[config.mk]
export PLATFORM = asap7
export DESIGN_NAME = regfile_ctrl_flat
export DESIGN_NICKNAME = d
export VERILOG_FILES = /design/src/rtl/regfile_ctrl_if.sv /design/src/rtl/regfile_ctrl.sv /design/src/flat_wrapper.sv
export SDC_FILE = /design/constraint.sdc
export NUM_CORES = 1
export LEC_CHECK = 0
export ABC_AREA = 1
export BUFFER_PORTS_ARGS = -buffer_cell BUFx2_ASAP7_75t_R
export CORE_AREA = 2 2 10.1 10.3
export CORNER = BC
export DETAILED_ROUTE_END_ITERATION = 12
export DIE_AREA = 0 0 12.1 12.3
export GPL_TIMING_DRIVEN = 1
export PLACE_DENSITY = 0.85
export SYNTH_ARGS = -nofsm -noshare
export SYNTH_HDL_FRONTEND = slang
export SYNTH_SLANG_ARGS = --single-unit
[constraint.sdc]
# times in ps, capacitances in fF
create_clock -name clk -period 260 [get_ports clk]
set_input_delay 39 -clock clk [delete_from_list [all_inputs] [get_ports clk]]
set_output_delay 39 -clock clk [all_outputs]
set_load 5 [all_outputs]
[src/rtl/regfile_ctrl_if.sv]
// Instruction handshake plus register-set read/write bus between decode,
// the sequencing controller and the 4-entry register set.
interface regfile_ctrl_if #(
   parameter int DATA_W = 5,
   parameter int ADDR_W = 2
);
   // instruction handshake from decode
   logic              in_valid;
   logic              in_ready;
   logic [2:0]        op;
   logic [ADDR_W-1:0] dst;
   logic [ADDR_W-1:0] src1;
   logic [ADDR_W-1:0] src2;
   logic [DATA_W-1:0] imm;
   // register-set read ports (a/b are combinational from Ra/Rb)
   logic [ADDR_W-1:0] Ra;
   logic [ADDR_W-1:0] Rb;
   logic [DATA_W-1:0] a;
   logic [DATA_W-1:0] b;
   // register-set write port
   logic [ADDR_W-1:0] Wr;
   logic [DATA_W-1:0] Wrd;
   logic              reg_en;
   // completion status
   logic              done;
   logic [DATA_W-1:0] result;
   logic              zero;
   logic              carry;

   // controller side
   modport master (
      input  in_valid, op, dst, src1, src2, imm, a, b,
      output in_ready, Ra, Rb, Wr, Wrd, reg_en, done, result, zero, carry
   );

   // decode / register-set side
   modport slave (
      output in_valid, op, dst, src1, src2, imm, a, b,
      input  in_ready, Ra, Rb, Wr, Wrd, reg_en, done, result, zero, carry
   );
endinterface

[src/rtl/regfile_ctrl.sv]
// Sequencing controller for the register set: accepts one instruction,
// reads two operands, runs a small ALU and writes the result back.
// Fixed IDLE -> READ -> EXEC -> WRITE cycle, 4 clocks per instruction.
module regfile_ctrl #(
   parameter int DATA_W = 5,
   parameter int ADDR_W = 2
) (
   input  logic           clk,
   input  logic           rst,
   regfile_ctrl_if.master bus
);

   typedef enum logic [1:0] {IDLE, READ, EXEC, WRITE} state_t;

   typedef enum logic [2:0] {
      OP_ADD  = 3'b000,
      OP_SUB  = 3'b001,
      OP_AND  = 3'b010,
      OP_OR   = 3'b011,
      OP_LDI  = 3'b100,
      OP_MOV  = 3'b101,
      OP_NOP0 = 3'b110,
      OP_NOP1 = 3'b111
   } op_t;

   state_t            state_q, state_d;
   op_t               op_q;
   logic [ADDR_W-1:0] dst_q, src1_q, src2_q, wr_q;
   logic [DATA_W-1:0] imm_q, a_q, b_q, result_q, wrd_q;
   logic              zero_q, carry_q;
   // low through reset and the first edge after it, so in_ready stays low until then
   logic              armed_q;

   logic              in_ready, reg_en, done, accept;
   logic [DATA_W:0]   sum;
   logic [DATA_W-1:0] alu_res;
   logic              alu_carry, alu_flags;

   // State register; reset returns to IDLE at once, dropping any in-flight instruction
   always_ff @(posedge clk or posedge rst) begin
      // NOTE: sequential state uses non-blocking assignments so every flop samples pre-edge values.
      if (rst) state_q <= IDLE;
      else     state_q <= state_d;
   end

   // Next-state logic plus the handshake and write strobes decoded from state
   always_comb begin
      // NOTE: every output gets a default first, so no branch can leave one unassigned (no latch).
      state_d  = state_q;
      in_ready = 1'b0;
      reg_en   = 1'b0;
      done     = 1'b0;
      unique case (state_q)
         IDLE: begin
            in_ready = armed_q;
            if (armed_q && bus.in_valid) state_d = READ;
         end
         READ:  state_d = EXEC;
         EXEC:  state_d = WRITE;
         WRITE: begin
            reg_en  = (op_q != OP_NOP0) && (op_q != OP_NOP1);
            done    = 1'b1;
            state_d = IDLE;
         end
      endcase
   end

   assign accept = in_ready & bus.in_valid;

   // ALU on the captured operands; NOP/LDI/MOV leave the flags alone
   always_comb begin
      sum       = {1'b0, a_q} + {1'b0, b_q};
      alu_res   = result_q;
      alu_carry = carry_q;
      alu_flags = 1'b0;
      case (op_q)
         OP_ADD: begin
            alu_res   = sum[DATA_W-1:0];
            alu_carry = sum[DATA_W];
            alu_flags = 1'b1;
         end
         OP_SUB: begin
            alu_res   = a_q - b_q;
            alu_carry = (a_q < b_q);
            alu_flags = 1'b1;
         end
         OP_AND: begin
            alu_res   = a_q & b_q;
            alu_carry = 1'b0;
            alu_flags = 1'b1;
         end
         OP_OR: begin
            alu_res   = a_q | b_q;
            alu_carry = 1'b0;
            alu_flags = 1'b1;
         end
         OP_LDI:  alu_res = imm_q;
         OP_MOV:  alu_res = a_q;
         default: ;
      endcase
   end

   // Instruction latch, operand capture, result/flag and write-port registers
   always_ff @(posedge clk or posedge rst) begin
      if (rst) begin
         armed_q  <= 1'b0;
         op_q     <= OP_ADD;
         dst_q    <= '0;
         src1_q   <= '0;
         src2_q   <= '0;
         imm_q    <= '0;
         a_q      <= '0;
         b_q      <= '0;
         result_q <= '0;
         zero_q   <= 1'b0;
         carry_q  <= 1'b0;
         wr_q     <= '0;
         wrd_q    <= '0;
      end else begin
         armed_q <= 1'b1;
         if (accept) begin
            op_q   <= op_t'(bus.op);
            dst_q  <= bus.dst;
            src1_q <= bus.src1;
            src2_q <= bus.src2;
            imm_q  <= bus.imm;
         end
         if (state_q == READ) begin
            a_q <= bus.a;
            b_q <= bus.b;
         end
         if (state_q == EXEC) begin
            // Wr/Wrd are loaded here so they are valid for all of WRITE and hold afterwards
            result_q <= alu_res;
            wrd_q    <= alu_res;
            wr_q     <= dst_q;
            if (alu_flags) begin
               zero_q  <= (alu_res == '0);
               carry_q <= alu_carry;
            end
         end
      end
   end

   assign bus.in_ready = in_ready;
   assign bus.Ra       = src1_q;
   assign bus.Rb       = src2_q;
   assign bus.Wr       = wr_q;
   assign bus.Wrd      = wrd_q;
   assign bus.reg_en   = reg_en;
   assign bus.done     = done;
   assign bus.result   = result_q;
   assign bus.zero     = zero_q;
   assign bus.carry    = carry_q;

endmodule

[src/flat_wrapper.sv]
// flat-port wrapper written by rule: the top's interface ports become plain ports
module regfile_ctrl_flat 
#(
   parameter int DATA_W = 5,
   parameter int ADDR_W = 2
)
  (clk, rst, bus_in_valid, bus_op, bus_dst, bus_src1, bus_src2, bus_imm, bus_a, bus_b, bus_in_ready, bus_Ra, bus_Rb, bus_Wr, bus_Wrd, bus_reg_en, bus_done, bus_result, bus_zero, bus_carry);
  regfile_ctrl_if #(.DATA_W(DATA_W), .ADDR_W(ADDR_W)) bus_i ();
  input  logic clk;
  input  logic rst;
  input wire logic [$bits(bus_i.in_valid)-1:0] bus_in_valid;
  input wire logic [$bits(bus_i.op)-1:0] bus_op;
  input wire logic [$bits(bus_i.dst)-1:0] bus_dst;
  input wire logic [$bits(bus_i.src1)-1:0] bus_src1;
  input wire logic [$bits(bus_i.src2)-1:0] bus_src2;
  input wire logic [$bits(bus_i.imm)-1:0] bus_imm;
  input wire logic [$bits(bus_i.a)-1:0] bus_a;
  input wire logic [$bits(bus_i.b)-1:0] bus_b;
  output wire logic [$bits(bus_i.in_ready)-1:0] bus_in_ready;
  output wire logic [$bits(bus_i.Ra)-1:0] bus_Ra;
  output wire logic [$bits(bus_i.Rb)-1:0] bus_Rb;
  output wire logic [$bits(bus_i.Wr)-1:0] bus_Wr;
  output wire logic [$bits(bus_i.Wrd)-1:0] bus_Wrd;
  output wire logic [$bits(bus_i.reg_en)-1:0] bus_reg_en;
  output wire logic [$bits(bus_i.done)-1:0] bus_done;
  output wire logic [$bits(bus_i.result)-1:0] bus_result;
  output wire logic [$bits(bus_i.zero)-1:0] bus_zero;
  output wire logic [$bits(bus_i.carry)-1:0] bus_carry;
  assign bus_i.in_valid = bus_in_valid;
  assign bus_i.op = bus_op;
  assign bus_i.dst = bus_dst;
  assign bus_i.src1 = bus_src1;
  assign bus_i.src2 = bus_src2;
  assign bus_i.imm = bus_imm;
  assign bus_i.a = bus_a;
  assign bus_i.b = bus_b;
  assign bus_in_ready = bus_i.in_ready;
  assign bus_Ra = bus_i.Ra;
  assign bus_Rb = bus_i.Rb;
  assign bus_Wr = bus_i.Wr;
  assign bus_Wrd = bus_i.Wrd;
  assign bus_reg_en = bus_i.reg_en;
  assign bus_done = bus_i.done;
  assign bus_result = bus_i.result;
  assign bus_zero = bus_i.zero;
  assign bus_carry = bus_i.carry;
  regfile_ctrl #(.DATA_W(DATA_W), .ADDR_W(ADDR_W)) u_core (.clk(clk), .rst(rst), .bus(bus_i));
endmodule
* Word-level counts from Yosys, hierarchy flattened
Cells that the tools add are included.
** Storage, ports and cells
- Logic and storage cells :: 48
- Output and inout port bits :: 21
- Bits of input ports :: 27
- Register bits after elaboration :: 36
** Cells by class
- Equal/unequal tests :: 11
- Bitwise operators :: 3
- Reduce and logical (&&, ||, !) cells :: 10
- $add $sub $neg :: 2
- Magnitude comparators :: 1
- Multiplexer cells :: 8
** Operators with widths (number)
- case mux 5 bit (6 select lines) :: 1
- case mux 2 bit (4 select lines) :: 1
- adder 5 x 5 -> 6 bit :: 1
- == test 3 x 2 -> 1 bit (second input constant) :: 2
- == test 3 bit (second input constant) :: 2
- inequality test 3 bit (second input constant) :: 2
- bitwise AND 5 bit :: 1
- zero test 5 bit :: 1
- < comparator 5 bit :: 1
- OR 5 bit :: 1
- subtractor 5 bit :: 1
- == test 2 bit (second input constant) :: 2
- 2-to-1 mux 1 bit :: 4
- OR reduction 4 bit :: 1
- == test 3 x 1 -> 1 bit (second input constant) :: 1
- zero test 3 bit :: 1
- case mux 1 bit (3 select lines) :: 1
- AND reduction 3 bit :: 1
- nonzero test 3 bit :: 1
- == test 2 x 1 -> 1 bit (second input constant) :: 1
- logical AND 1 bit :: 2
- zero test 2 bit :: 1
- 2-to-1 mux 2 bit :: 1
- inequality test 2 x 1 -> 1 bit (second input constant) :: 1
- 3 further kinds :: 3

* Longest topological paths before layout
Gate-level depths: netlist of the first run.
- Depth in word-level cells :: 4
- Mapped depth :: 12
- Depth with buffers taken out :: 12

* Worst setup path after synthesis of the first run
OpenSTA, ideal clock, no wires.
- Kind :: register -> register
- Start :: register u_core.b_q[1]
- End :: register u_core.zero_q, in the netlist u_core.bus.zero
- Cell stages (with the launch flop) :: 12
- Period minus slack after synthesis :: 221.9 ps
- Data arrival time :: 206.8 ps
- Data required time :: 244.9 ps
- Slack :: 38.1 ps
- Path buffers :: 0
- Library setup time :: 15.1 ps
- Cell sequence :: DFFASRHQNx1 -> INVx1 -> MAJx2 -> MAJx2 -> FAx1 -> INVx1 -> OAI21x1 -> NOR2x1 -> NAND3x1 -> NOR2x1 -> NAND2x1 -> OAI21x1
** On the way
- Cells in the longest elaborated chain, start to end :: 3
- Elaborated cells between the ends (all ways) :: 6
- Those cells by class :: 2 x add/sub; 1 x mux; 2 x bitwise; 1 x reduce/logical
** Ends and longest elaborated chain
- from (decl) :: RTL line regfile_ctrl.sv:29 : logic [DATA_W-1:0] imm_q, a_q, b_q, result_q, wrd_q;
- from (signal assigned) :: RTL line regfile_ctrl.sv:130 : b_q <= bus.b;
- subtractor 5 bit (tied with other cells) :: RTL line regfile_ctrl.sv:83 : alu_res = a_q - b_q;
- case mux 5 bit (6 select lines) (*) :: RTL line regfile_ctrl.sv:76 : case (op_q)
- zero test 5 bit (*) :: RTL line regfile_ctrl.sv:138 : zero_q <= (alu_res == '0);
- to (signal assigned) :: RTL line regfile_ctrl.sv:138
- to (decl) :: RTL line regfile_ctrl.sv:30 : logic zero_q, carry_q;
Every way passes the cells marked *; elsewhere a longest branch is shown, timed or not.
A chain may end at the register's enable or synchronous reset.

* Worst setup path after layout of the first run
Ends and elaborated chain as after synthesis.

==> impl_results.rst, run 1 <==
.. list-table::
   :header-rows: 1

   * - Metric
     - Value
   * - Clock sink count
     - 36
   * - Number of antenna diodes
     - 0
   * - HPWL Detailed
     - between 500 and 600 um
   * - Cell breakdown of the critical path
     - INVx1 > MAJx2 > MAJx2 > FAx1 > INVx1 > OAI21x1 > NOR2x1 > NAND3x1 > NOR2x1 > NAND2x1 > OAI21x1
   * - Distinct cell type count of the synthesized netlist
     - 35
   * - Delay of the slowest critical-path stage
     - ~56 ps
   * - Register share of total power
     - 28.5%
   * - Pin slew with the least headroom to its limit
     - ~120 ps
   * - Insertion delay of the later-clocked pin in the worst-skew pair
     - 38 ps
   * - Type of the setup path with the least slack
     - flop to flop
   * - Max FO, Critical Path
     - 3
   * - Outcome
     - finished clean
   * - Core Footprint
     - between 60 and 70 um2
   * - Remaining Overflow, GRT
     - 0
   * - Final design instance area without fill
     - around 41 um2
   * - Multi-input gate area
     - about 17 um2
   * - Standard cell area after detailed placement
     - roughly 40 um2
   * - Fin. max-slew vios
     - 0
   * - Max Clock Skew
     - between 3 and 4 ps
   * - Gate count after technology mapping
     - roughly 250
   * - Die Outline Area
     - roughly 150 um2
   * - Number of filler cells placed in the layout
     - between 300 and 400
   * - TritonCTS clock tree
     - built
   * - Die width
     - about 12 um
   * - Overall routed net length
     - approximately 660 um
   * - Min Tclk post-route
     - ~240 ps
   * - Detail-routed net length per standard cell
     - about 1.7 um
   * - Synthesized area per cell
     - ~0.14 um2
   * - Hold/Removal Path Class
     - input pin to flop
   * - Resized Gates After CTS
     - 0
   * - Data required time of the worst path
     - approximately 290 ps
   * - Share of the clock period used by the worst path after layout
     - just over 90%
   * - Max-cap violations
     - 0
   * - Total track usage
     - 5.453%
   * - Detail-routed via count per cell
     - a little over 6
   * - Share of flip-flops with an asynchronous set or reset
     - between 90% and 100%
   * - Number of non-filler instances in the completed layout
     - about 400
   * - Maximum VDD drop
     - approximately 7.3 mV
   * - Post-synth top area cell
     - DFFASRHQNx1_ASAP7_75t_R
   * - Count of final setup violators
     - 0
   * - Worst Path Arrival
     - around 260 ps
   * - Startpoint type of the worst setup path
     - flop
   * - First-pass GRT wire length
     - ~1100 um
   * - Power per standard cell area
     - approximately 40000 mW/mm2
   * - Max clock buf depth
     - 2
   * - Most instantiated library cell after synthesis
     - NOR2x1_ASAP7_75t_R
   * - Largest net degree at the start of global routing
     - 29
   * - LEAKAGE
     - approximately 0.02 uW
   * - Synth top cells by count
     - NOR2x1_ASAP7_75t_R (39), DFFASRHQNx1_ASAP7_75t_R (36), AO21x1_ASAP7_75t_R (35)
   * - Maximum level of the CTS H-tree
     - 2
   * - Critical-path cell with the highest stage delay
     - DFFASRHQNx1_ASAP7_75t_R
   * - Flip-flop and latch count after synthesis
     - 36
   * - Clk root buf
     - BUFx2_ASAP7_75t_R
   * - Fin Setup TNS
     - 0 ps
   * - Synthesized area
     - roughly 35 um2
   * - Nets
     - ~370
   * - Switching part of the total
     - around half
   * - Sequential share of the synthesized area
     - between 30% and 40%
   * - Net switching component of the power
     - ~800 uW
   * - Post-CTS setup-driven buffer insertion count
     - 0
   * - Number of buffers added to fix hold violations after cts
     - 0
   * - Synth warn
     - 1
   * - Worst slew margin relative to its limit
     - between 60 and 70%
   * - Placer's final routability congestion estimate
     - ~0.55
   * - Gate power share
     - 64.5%
   * - Standard-cell row count
     - 30
   * - Cell types with the largest area share after synthesis
     - DFFASRHQNx1_ASAP7_75t_R (39%), NOR2x1_ASAP7_75t_R (9.8%), AO21x1_ASAP7_75t_R (8.8%)
   * - Count of antenna-violating nets left after detailed routing
     - 0
   * - Buffers plus inverters on the worst setup path
     - 2
   * - Maximum frequency from static timing analysis
     - around 4200 MHz
   * - Primary flip-flop cell chosen by synthesis mapping
     - DFFASRHQNx1_ASAP7_75t_R
   * - Die boundary height
     - roughly 12 um
   * - CTS Buf Count
     - 5
   * - Boundary pin count
     - 48
   * - P&R area growth vs syn
     - 17.07%
   * - PnR Total Power
     - roughly 1600 uW
   * - IO Port Bufs
     - 47
   * - Share of post-route cells with drive strength above 1
     - between 20 and 30%
   * - Fraction of post-synthesis cell area in the top cell type by area
     - between 30% and 40%
   * - Via count of the first global-routing pass
     - about 2300
   * - RSZ-0062 raised after global routing
     - false
   * - Vias post-DR
     - ~2400
   * - Endpoint class of the critical path
     - flop
   * - Clock transition time at the flip-flop clock pins of the worst setup and hold paths
     - about 26 ps
   * - Placed Instances
     - slightly below 400
   * - Cell class contributing the biggest share of worst-path delay
     - adder cells
   * - Reg area
     - around 14 um2
   * - Number of iterations in the first detailed-routing pass
     - 3
   * - Clock power share
     - under 10%
   * - P_int
     - 801.4 uW
   * - Hold violation count in the final report
     - 0
   * - Initial Util
     - 53.60%
   * - DRC errors left
     - 0
   * - Iter 0 DRT Violations
     - 8
-- final cells by class --
| cell class | count | share of cell area [%] |
|---|---|---|
| Multi-Input combinational cell | 163 | 42.53 |
| Sequential cell | 36 | 33.37 |
| Timing Repair Buffer | 53 | 9.661 |
| Inverter | 38 | 4.706 |
| Tap cell | 60 | 4.278 |
| Tie cell | 37 | 3.957 |
| Clock buffer | 7 | 1.248 |
| Clock inverter | 1 | 0.2496 |
-- cell families after synthesis --
group                      after synthesis  share of synthesized area [%]
buffers and inverters                   54                          11.02
adders and majority gates                9                          4.215
other                                    1                         0.1252
and+or+nand+nor                         93                          27.34
DFF                                     36                          39.07
xor gates and xnor gates                 3                          1.419
AOI/OAI and AO/OA                       58                          16.82
-- cells in the final DEF (no fill, tap or decap), types with 2 or more instances in the layout --
cell type / count
TIEHIx1_ASAP7_75t_R: 37
INVx1_ASAP7_75t_R: 31
AND3x4_ASAP7_75t_R: 2
NAND3x2_ASAP7_75t_R: 3
OAI21x1_ASAP7_75t_R: 6
AND2x2_ASAP7_75t_R: 5
BUFx2_ASAP7_75t_R: 54
AO21x1_ASAP7_75t_R: 35
NAND2x1_ASAP7_75t_R: 23
NAND2x2_ASAP7_75t_R: 5
DFFASRHQNx1_ASAP7_75t_R: 36
INVx2_ASAP7_75t_R: 3
AND3x1_ASAP7_75t_R: 11
NAND3x1_ASAP7_75t_R: 3
MAJx2_ASAP7_75t_R: 5
INVx5_ASAP7_75t_R: 3
BUFx3_ASAP7_75t_R: 6
NOR2x1_ASAP7_75t_R: 39
OA21x2_ASAP7_75t_R: 7
AOI21x1_ASAP7_75t_R: 5
FAx1_ASAP7_75t_R: 4
-- metrics by stage --
stage          util, %  hold WS, ps  setup slack, ps
4_1_cts          62.75        9.598            22.98
3_3_place_gp     61.81        37.88            33.81
5_1_grt          62.75        7.469            13.07
3_5_place_dp     61.81        38.02            28.33
2_1_floorplan        -        36.88            38.06
6_report         62.75        10.14            23.82
-- state kept, by name (all words and copies together), names as in the netlist --
name and count:
u_core.imm_q 5, u_core.state_q 2, u_core.dst_q 2, u_core.bus.Rb 2, u_core.bus.Ra 2, u_core.a_q 5
u_core.b_q 5, u_core.op_q 3, u_core.armed_q 1, u_core.bus.Wr 2, u_core.bus.zero 1, u_core.bus.result 5
u_core.bus.carry 1
-- power by group through the flow --
stage               combinational, uW  clock (uW)  sequential, uW
CTS                              1030         112             455
global route                     1070         119             462
detailed placement               1030           0             462
finish                           1030         112             454
global placement                 1020           0             459
floorplan                         950           0             450
-- metal layers --
layer	vias to the layer above	part of all wire, %	wire (um)	global-route usage [%]
M3	143	50	332	11.25
M1	906	-	-	-
M5	0	7.8	52	2.590
M4	36	10	68	2.512
M2	1307	32	211	10.30
M6	0	0	0	0
M7	-	0	0	0
-- final timing paths --
kind	start	to	slack, ps	cells after the start
worst max-delay path	u_core.b_q[1]	u_core.bus.zero	24	11
worst min-delay path	bus_op[2]	u_core.op_q[2]	10	2
worst max register to register	u_core.b_q[1]	u_core.bus.zero	24	11
worst min register to register	u_core.bus.result[1]	u_core.bus.result[1]	38	1
max in group asynchronous	rst	u_core.bus.result[2]	171	3
min in group asynchronous	rst	u_core.bus.Wr[0]	22	2
Note: power is estimated with default switching activity, not from simulation.
==> inputs of run 2 (changes only) <==
--- a/config.mk
+++ b/config.mk
@@ -5,14 +5,14 @@
 export SDC_FILE = /design/constraint.sdc
 export NUM_CORES = 1
 export LEC_CHECK = 0
-export ABC_AREA = 1
 export BUFFER_PORTS_ARGS = -buffer_cell BUFx2_ASAP7_75t_R
-export CORE_AREA = 2 2 10.1 10.3
+export CORE_AREA = 2 2 9.7 9.9
 export CORNER = BC
 export DETAILED_ROUTE_END_ITERATION = 12
-export DIE_AREA = 0 0 12.1 12.3
+export DIE_AREA = 0 0 11.7 11.9
 export GPL_TIMING_DRIVEN = 1
-export PLACE_DENSITY = 0.85
+export PLACE_DENSITY = 0.86
+export SLEW_MARGIN = 15
 export SYNTH_ARGS = -nofsm -noshare
 export SYNTH_HDL_FRONTEND = slang
 export SYNTH_SLANG_ARGS = --single-unit
==> impl_results.rst, run 2 <==
.. list-table::
   :header-rows: 1

   * - Metric
     - Value
   * - Outcome
     - complete, but fails checks
   * - Violated checks
     - setup timing
   * - First element of the critical path
     - u_core.b_q[0]
   * - Maximum frequency from static timing analysis
     - roughly 3800 MHz
   * - Post-synth top area cell
     - DFFASRHQNx1_ASAP7_75t_R
   * - Critical-path cell with the highest stage delay
     - DFFASRHQNx1_ASAP7_75t_R
   * - RSZ-0062 raised after global routing
     - true
   * - Fin. max-slew vios
     - 0
   * - Tightest hold margin
     - between 10 and 15 ps
   * - Leading cell types in the layout, fill and taps excluded
     - BUFx2_ASAP7_75t_R (53), TIEHIx1_ASAP7_75t_R (37), DFFASRHQNx1_ASAP7_75t_R (36), OA21x2_ASAP7_75t_R (34), INVx1_ASAP7_75t_R (29)
   * - Number of non-filler instances in the completed layout
     - about 370
   * - Total track usage
     - 5.474%
   * - Clock sink count
     - 36
   * - Via count of the first global-routing pass
     - 2040
   * - Share of post-route cells with drive strength above 1
     - between 40% and 50%
   * - Synthesized area
     - around 32 um2
   * - Share of the clock period used by the worst path after layout
     - 100.3%
   * - Buffers plus inverters on the worst setup path
     - 0
   * - Clock transition time at the flip-flop clock pins of the worst setup and hold paths
     - 26 ps
   * - Logic depth of the worst path, buffers included
     - 9
   * - CTS Buf Count
     - 5
   * - Max Clock Skew
     - about 3.8 ps
   * - Cell types with the largest area share after synthesis
     - DFFASRHQNx1_ASAP7_75t_R (43%), OA21x2_ASAP7_75t_R (11%), AO21x1_ASAP7_75t_R (6.1%)
   * - Number of iterations in the first detailed-routing pass
     - 3
   * - Maximum level of the CTS H-tree
     - 2
   * - Worst setup path endpoint
     - u_core.bus.zero
   * - Nets
     - between 300 and 400
   * - Register share of total power
     - ~28%
   * - Placer's final routability congestion estimate
     - approximately 0.54
   * - First-pass GRT wire length
     - ~990 um
   * - Fin Setup TNS
     - -0.7989 ps
   * - Sequential share of the synthesized area
     - ~43%
   * - P_int
     - a little under 1000 uW
   * - Adder-cell share of the synthesized area
     - under 10%
   * - Synthesized area per cell
     - between 0.1 and 0.15 um2
   * - Die width
     - around 12 um
   * - Switching part of the total
     - slightly above 40%
   * - Area fraction in compound gates after synthesis
     - 23.90%
   * - Power per standard cell area
     - ~43000 mW/mm2
   * - Gate power share
     - between 60 and 70%
   * - Number of buffers added to fix hold violations after cts
     - 0
   * - Endpoint of the worst register-to-register path
     - u_core.bus.zero
   * - Iter 0 DRT Violations
     - 48
   * - HPWL Detailed
     - 508.3 um
   * - Clk root buf
     - BUFx2_ASAP7_75t_R
   * - Detail-routed via count per cell
     - 6.073
   * - Initial Util
     - around 55%
   * - IO Port Bufs
     - 47
   * - M2 wire length
     - between 200 and 250 um
   * - Endpoint class of the critical path
     - flop
   * - Worst r2r src
     - u_core.b_q[0]
   * - Worst Path Arrival
     - between 200 and 300 ps
   * - Max clock buf depth
     - 2
   * - Clock power share
     - 7.3%
   * - Hold violation count in the final report
     - 0
   * - LEAKAGE
     - approximately 0.020 uW
   * - Insertion delay of the later-clocked pin in the worst-skew pair
     - 39 ps
   * - P&R area growth vs syn
     - 21.69%
   * - Synth warn
     - 1
   * - Standard-cell row count
     - 28
   * - Synth top cells by count
     - DFFASRHQNx1_ASAP7_75t_R (36), OA21x2_ASAP7_75t_R (34), INVx1_ASAP7_75t_R (29)
   * - Number of filler cells placed in the layout
     - 342
   * - Die boundary height
     - 11.90 um
   * - Net switching component of the power
     - 693.8 uW
   * - Routed wire length on M4
     - around 66 um
   * - Cell breakdown of the critical path
     - OR2x2 > FAx1 > FAx1 > AND2x2 > AO21x1 > OA211x2 > OA211x2 > AND4x1 > AO32x1
   * - Basic-gate share of the synthesized area counting and, or, nand and nor cells
     - a little over an eighth
   * - Overall routed net length
     - a little over 600 um
   * - Combinational family with the most area after synthesis
     - compound AO/OA/AOI/OAI gates
   * - Most frequent standard cell in the layout excluding fill and tap cells
     - BUFx2_ASAP7_75t_R
   * - DRC errors left
     - 0
   * - Max Used Layer
     - M5
   * - Maximum VDD drop
     - 8.430 mV
   * - Number of antenna diodes
     - 0
   * - Vias post-DR
     - between 2000 and 2500
   * - Resized Gates After CTS
     - 0
   * - Fraction of post-synthesis cell area in the top cell type by area
     - between 40 and 50%
   * - Placed Instances
     - roughly 360
   * - Delay of the slowest critical-path stage
     - roughly 46 ps
   * - Worst reg-to-reg setup slack
     - -0.8 ps
   * - Max FO, Critical Path
     - 2
   * - Hold/Removal Path Class
     - input pin to flop
   * - Detail-routed net length per standard cell
     - 1.690 um
   * - Max-cap violations
     - 0
   * - M3 wire length
     - 313 um
   * - Share of flip-flops with an asynchronous set or reset
     - 100.0%
   * - Worst Setup Slack, final
     - -0.7989 ps
   * - Distinct cell type count of the synthesized netlist
     - 30
   * - Parity-gate share of the synthesized area counting xor and xnor cells
     - ~3.6%
   * - Count of final setup violators
     - 1
   * - Data required time of the worst path
     - between 200 and 300 ps
   * - Boundary pin count
     - between 40 and 50
   * - Core Footprint
     - around 58 um2
   * - Post-CTS setup-driven buffer insertion count
     - 0
   * - Min Tclk post-route
     - ~260 ps
   * - Gate count after technology mapping
     - between 200 and 250
   * - Most instantiated library cell after synthesis
     - DFFASRHQNx1_ASAP7_75t_R
   * - Type of the setup path with the least slack
     - flop to flop
   * - Pin slew with the least headroom to its limit
     - just under 90 ps
   * - Largest net degree at the start of global routing
     - 37
   * - Cell class contributing the biggest share of worst-path delay
     - adder cells
   * - Die Outline Area
     - roughly 140 um2
   * - Count of antenna-violating nets left after detailed routing
     - 0
   * - TritonCTS clock tree
     - built
   * - Remaining Overflow, GRT
     - 0
   * - Worst slew margin relative to its limit
     - between 70% and 80%
   * - Flip-flop and latch count after synthesis
     - 36
   * - Primary flip-flop cell chosen by synthesis mapping
     - DFFASRHQNx1_ASAP7_75t_R
   * - Startpoint type of the worst setup path
     - flop
   * - Register-to-Register Path Depth
     - 9
[run 2: metal layers]
| metal | global-route usage (%) | vias to the layer above |
|---|---|---|
| M1 | - | 866 |
| M2 | 11.22 | 1191 |
| M3 | 11.18 | 144 |
| M4 | 2.011 | 34 |
| M5 | 2.282 | 0 |
| M6 | 0 | 0 |
| M7 | 0 | - |
[run 2: worst min-delay path by stage]
| stage | start | endpoint | slack, ps | cells past startpoint |
|---|---|---|---|---|
| after CTS | bus_imm[0] | u_core.imm_q[0] | 11 | 3 |
| after detailed placement | u_core.imm_q[0] | u_core.imm_q[0] | 40 | 1 |
| after global routing | bus_dst[0] | u_core.dst_q[0] | 9 | 2 |
| after floorplan | u_core.imm_q[0] | u_core.imm_q[0] | 37 | 1 |
| after global placement | u_core.imm_q[0] | u_core.imm_q[0] | 39 | 1 |
| final | bus_imm[0] | u_core.imm_q[0] | 11 | 3 |
[run 2: cell families (layout without fill, tap and decap cells)]
logic type	after synthesis	in the layout
buf+inv	49	97
fa+ha+maj	14	14
simple gates	47	47
other cells	1	37
xor+xnor	7	7
compound gates	74	74
flops	36	36
[run 2: worst register-to-register path: stages (launching register included)]
cell and delay [ps]:
DFFASRHQNx1_ASAP7_75t_R 46, OR2x2_ASAP7_75t_R 24, FAx1_ASAP7_75t_R 27, FAx1_ASAP7_75t_R 45
AND2x2_ASAP7_75t_R 17, AO21x1_ASAP7_75t_R 11, OA211x2_ASAP7_75t_R 18, OA211x2_ASAP7_75t_R 21
AND4x1_ASAP7_75t_R 20, AO32x1_ASAP7_75t_R 18
[run 2: stage by stage]
step                      setup slack, ps  total power (uW)  cell area [um2]  utilization (%)
after floorplan                    -1.865              1420            33.17                -
after global placement              9.478              1538            37.66            65.43
after detailed placement            5.291              1553            37.66            65.43
after CTS                          0.2822              1670            38.36            66.64
after global routing               -6.990              1727            38.45            66.79
final                             -0.7989              1672            38.45            66.79
[run 2: power by group through the flow]
stage,Clock [uW],Combinational [uW],Sequential [uW]
global route,128,1110,485
floorplan,0,968,453
detailed placement,0,1070,484
global placement,0,1060,482
CTS,122,1070,476
finish,121,1070,476
[run 2: layout make-up]
| type | instances | area, um2 | share of cell area, % |
|---|---|---|---|
| clock buffer | 7 | 0.6124 | 1.593 |
| clock inverter | 1 | 0.08748 | 0.2275 |
| inverter | 32 | 1.458 | 3.792 |
| multi-input combinational | 142 | 15.03 | 39.10 |
| sequential | 36 | 13.65 | 35.49 |
| tap | 56 | 1.633 | 4.247 |
| tie | 37 | 1.618 | 4.209 |
| timing repair buffer | 57 | 4.359 | 11.34 |
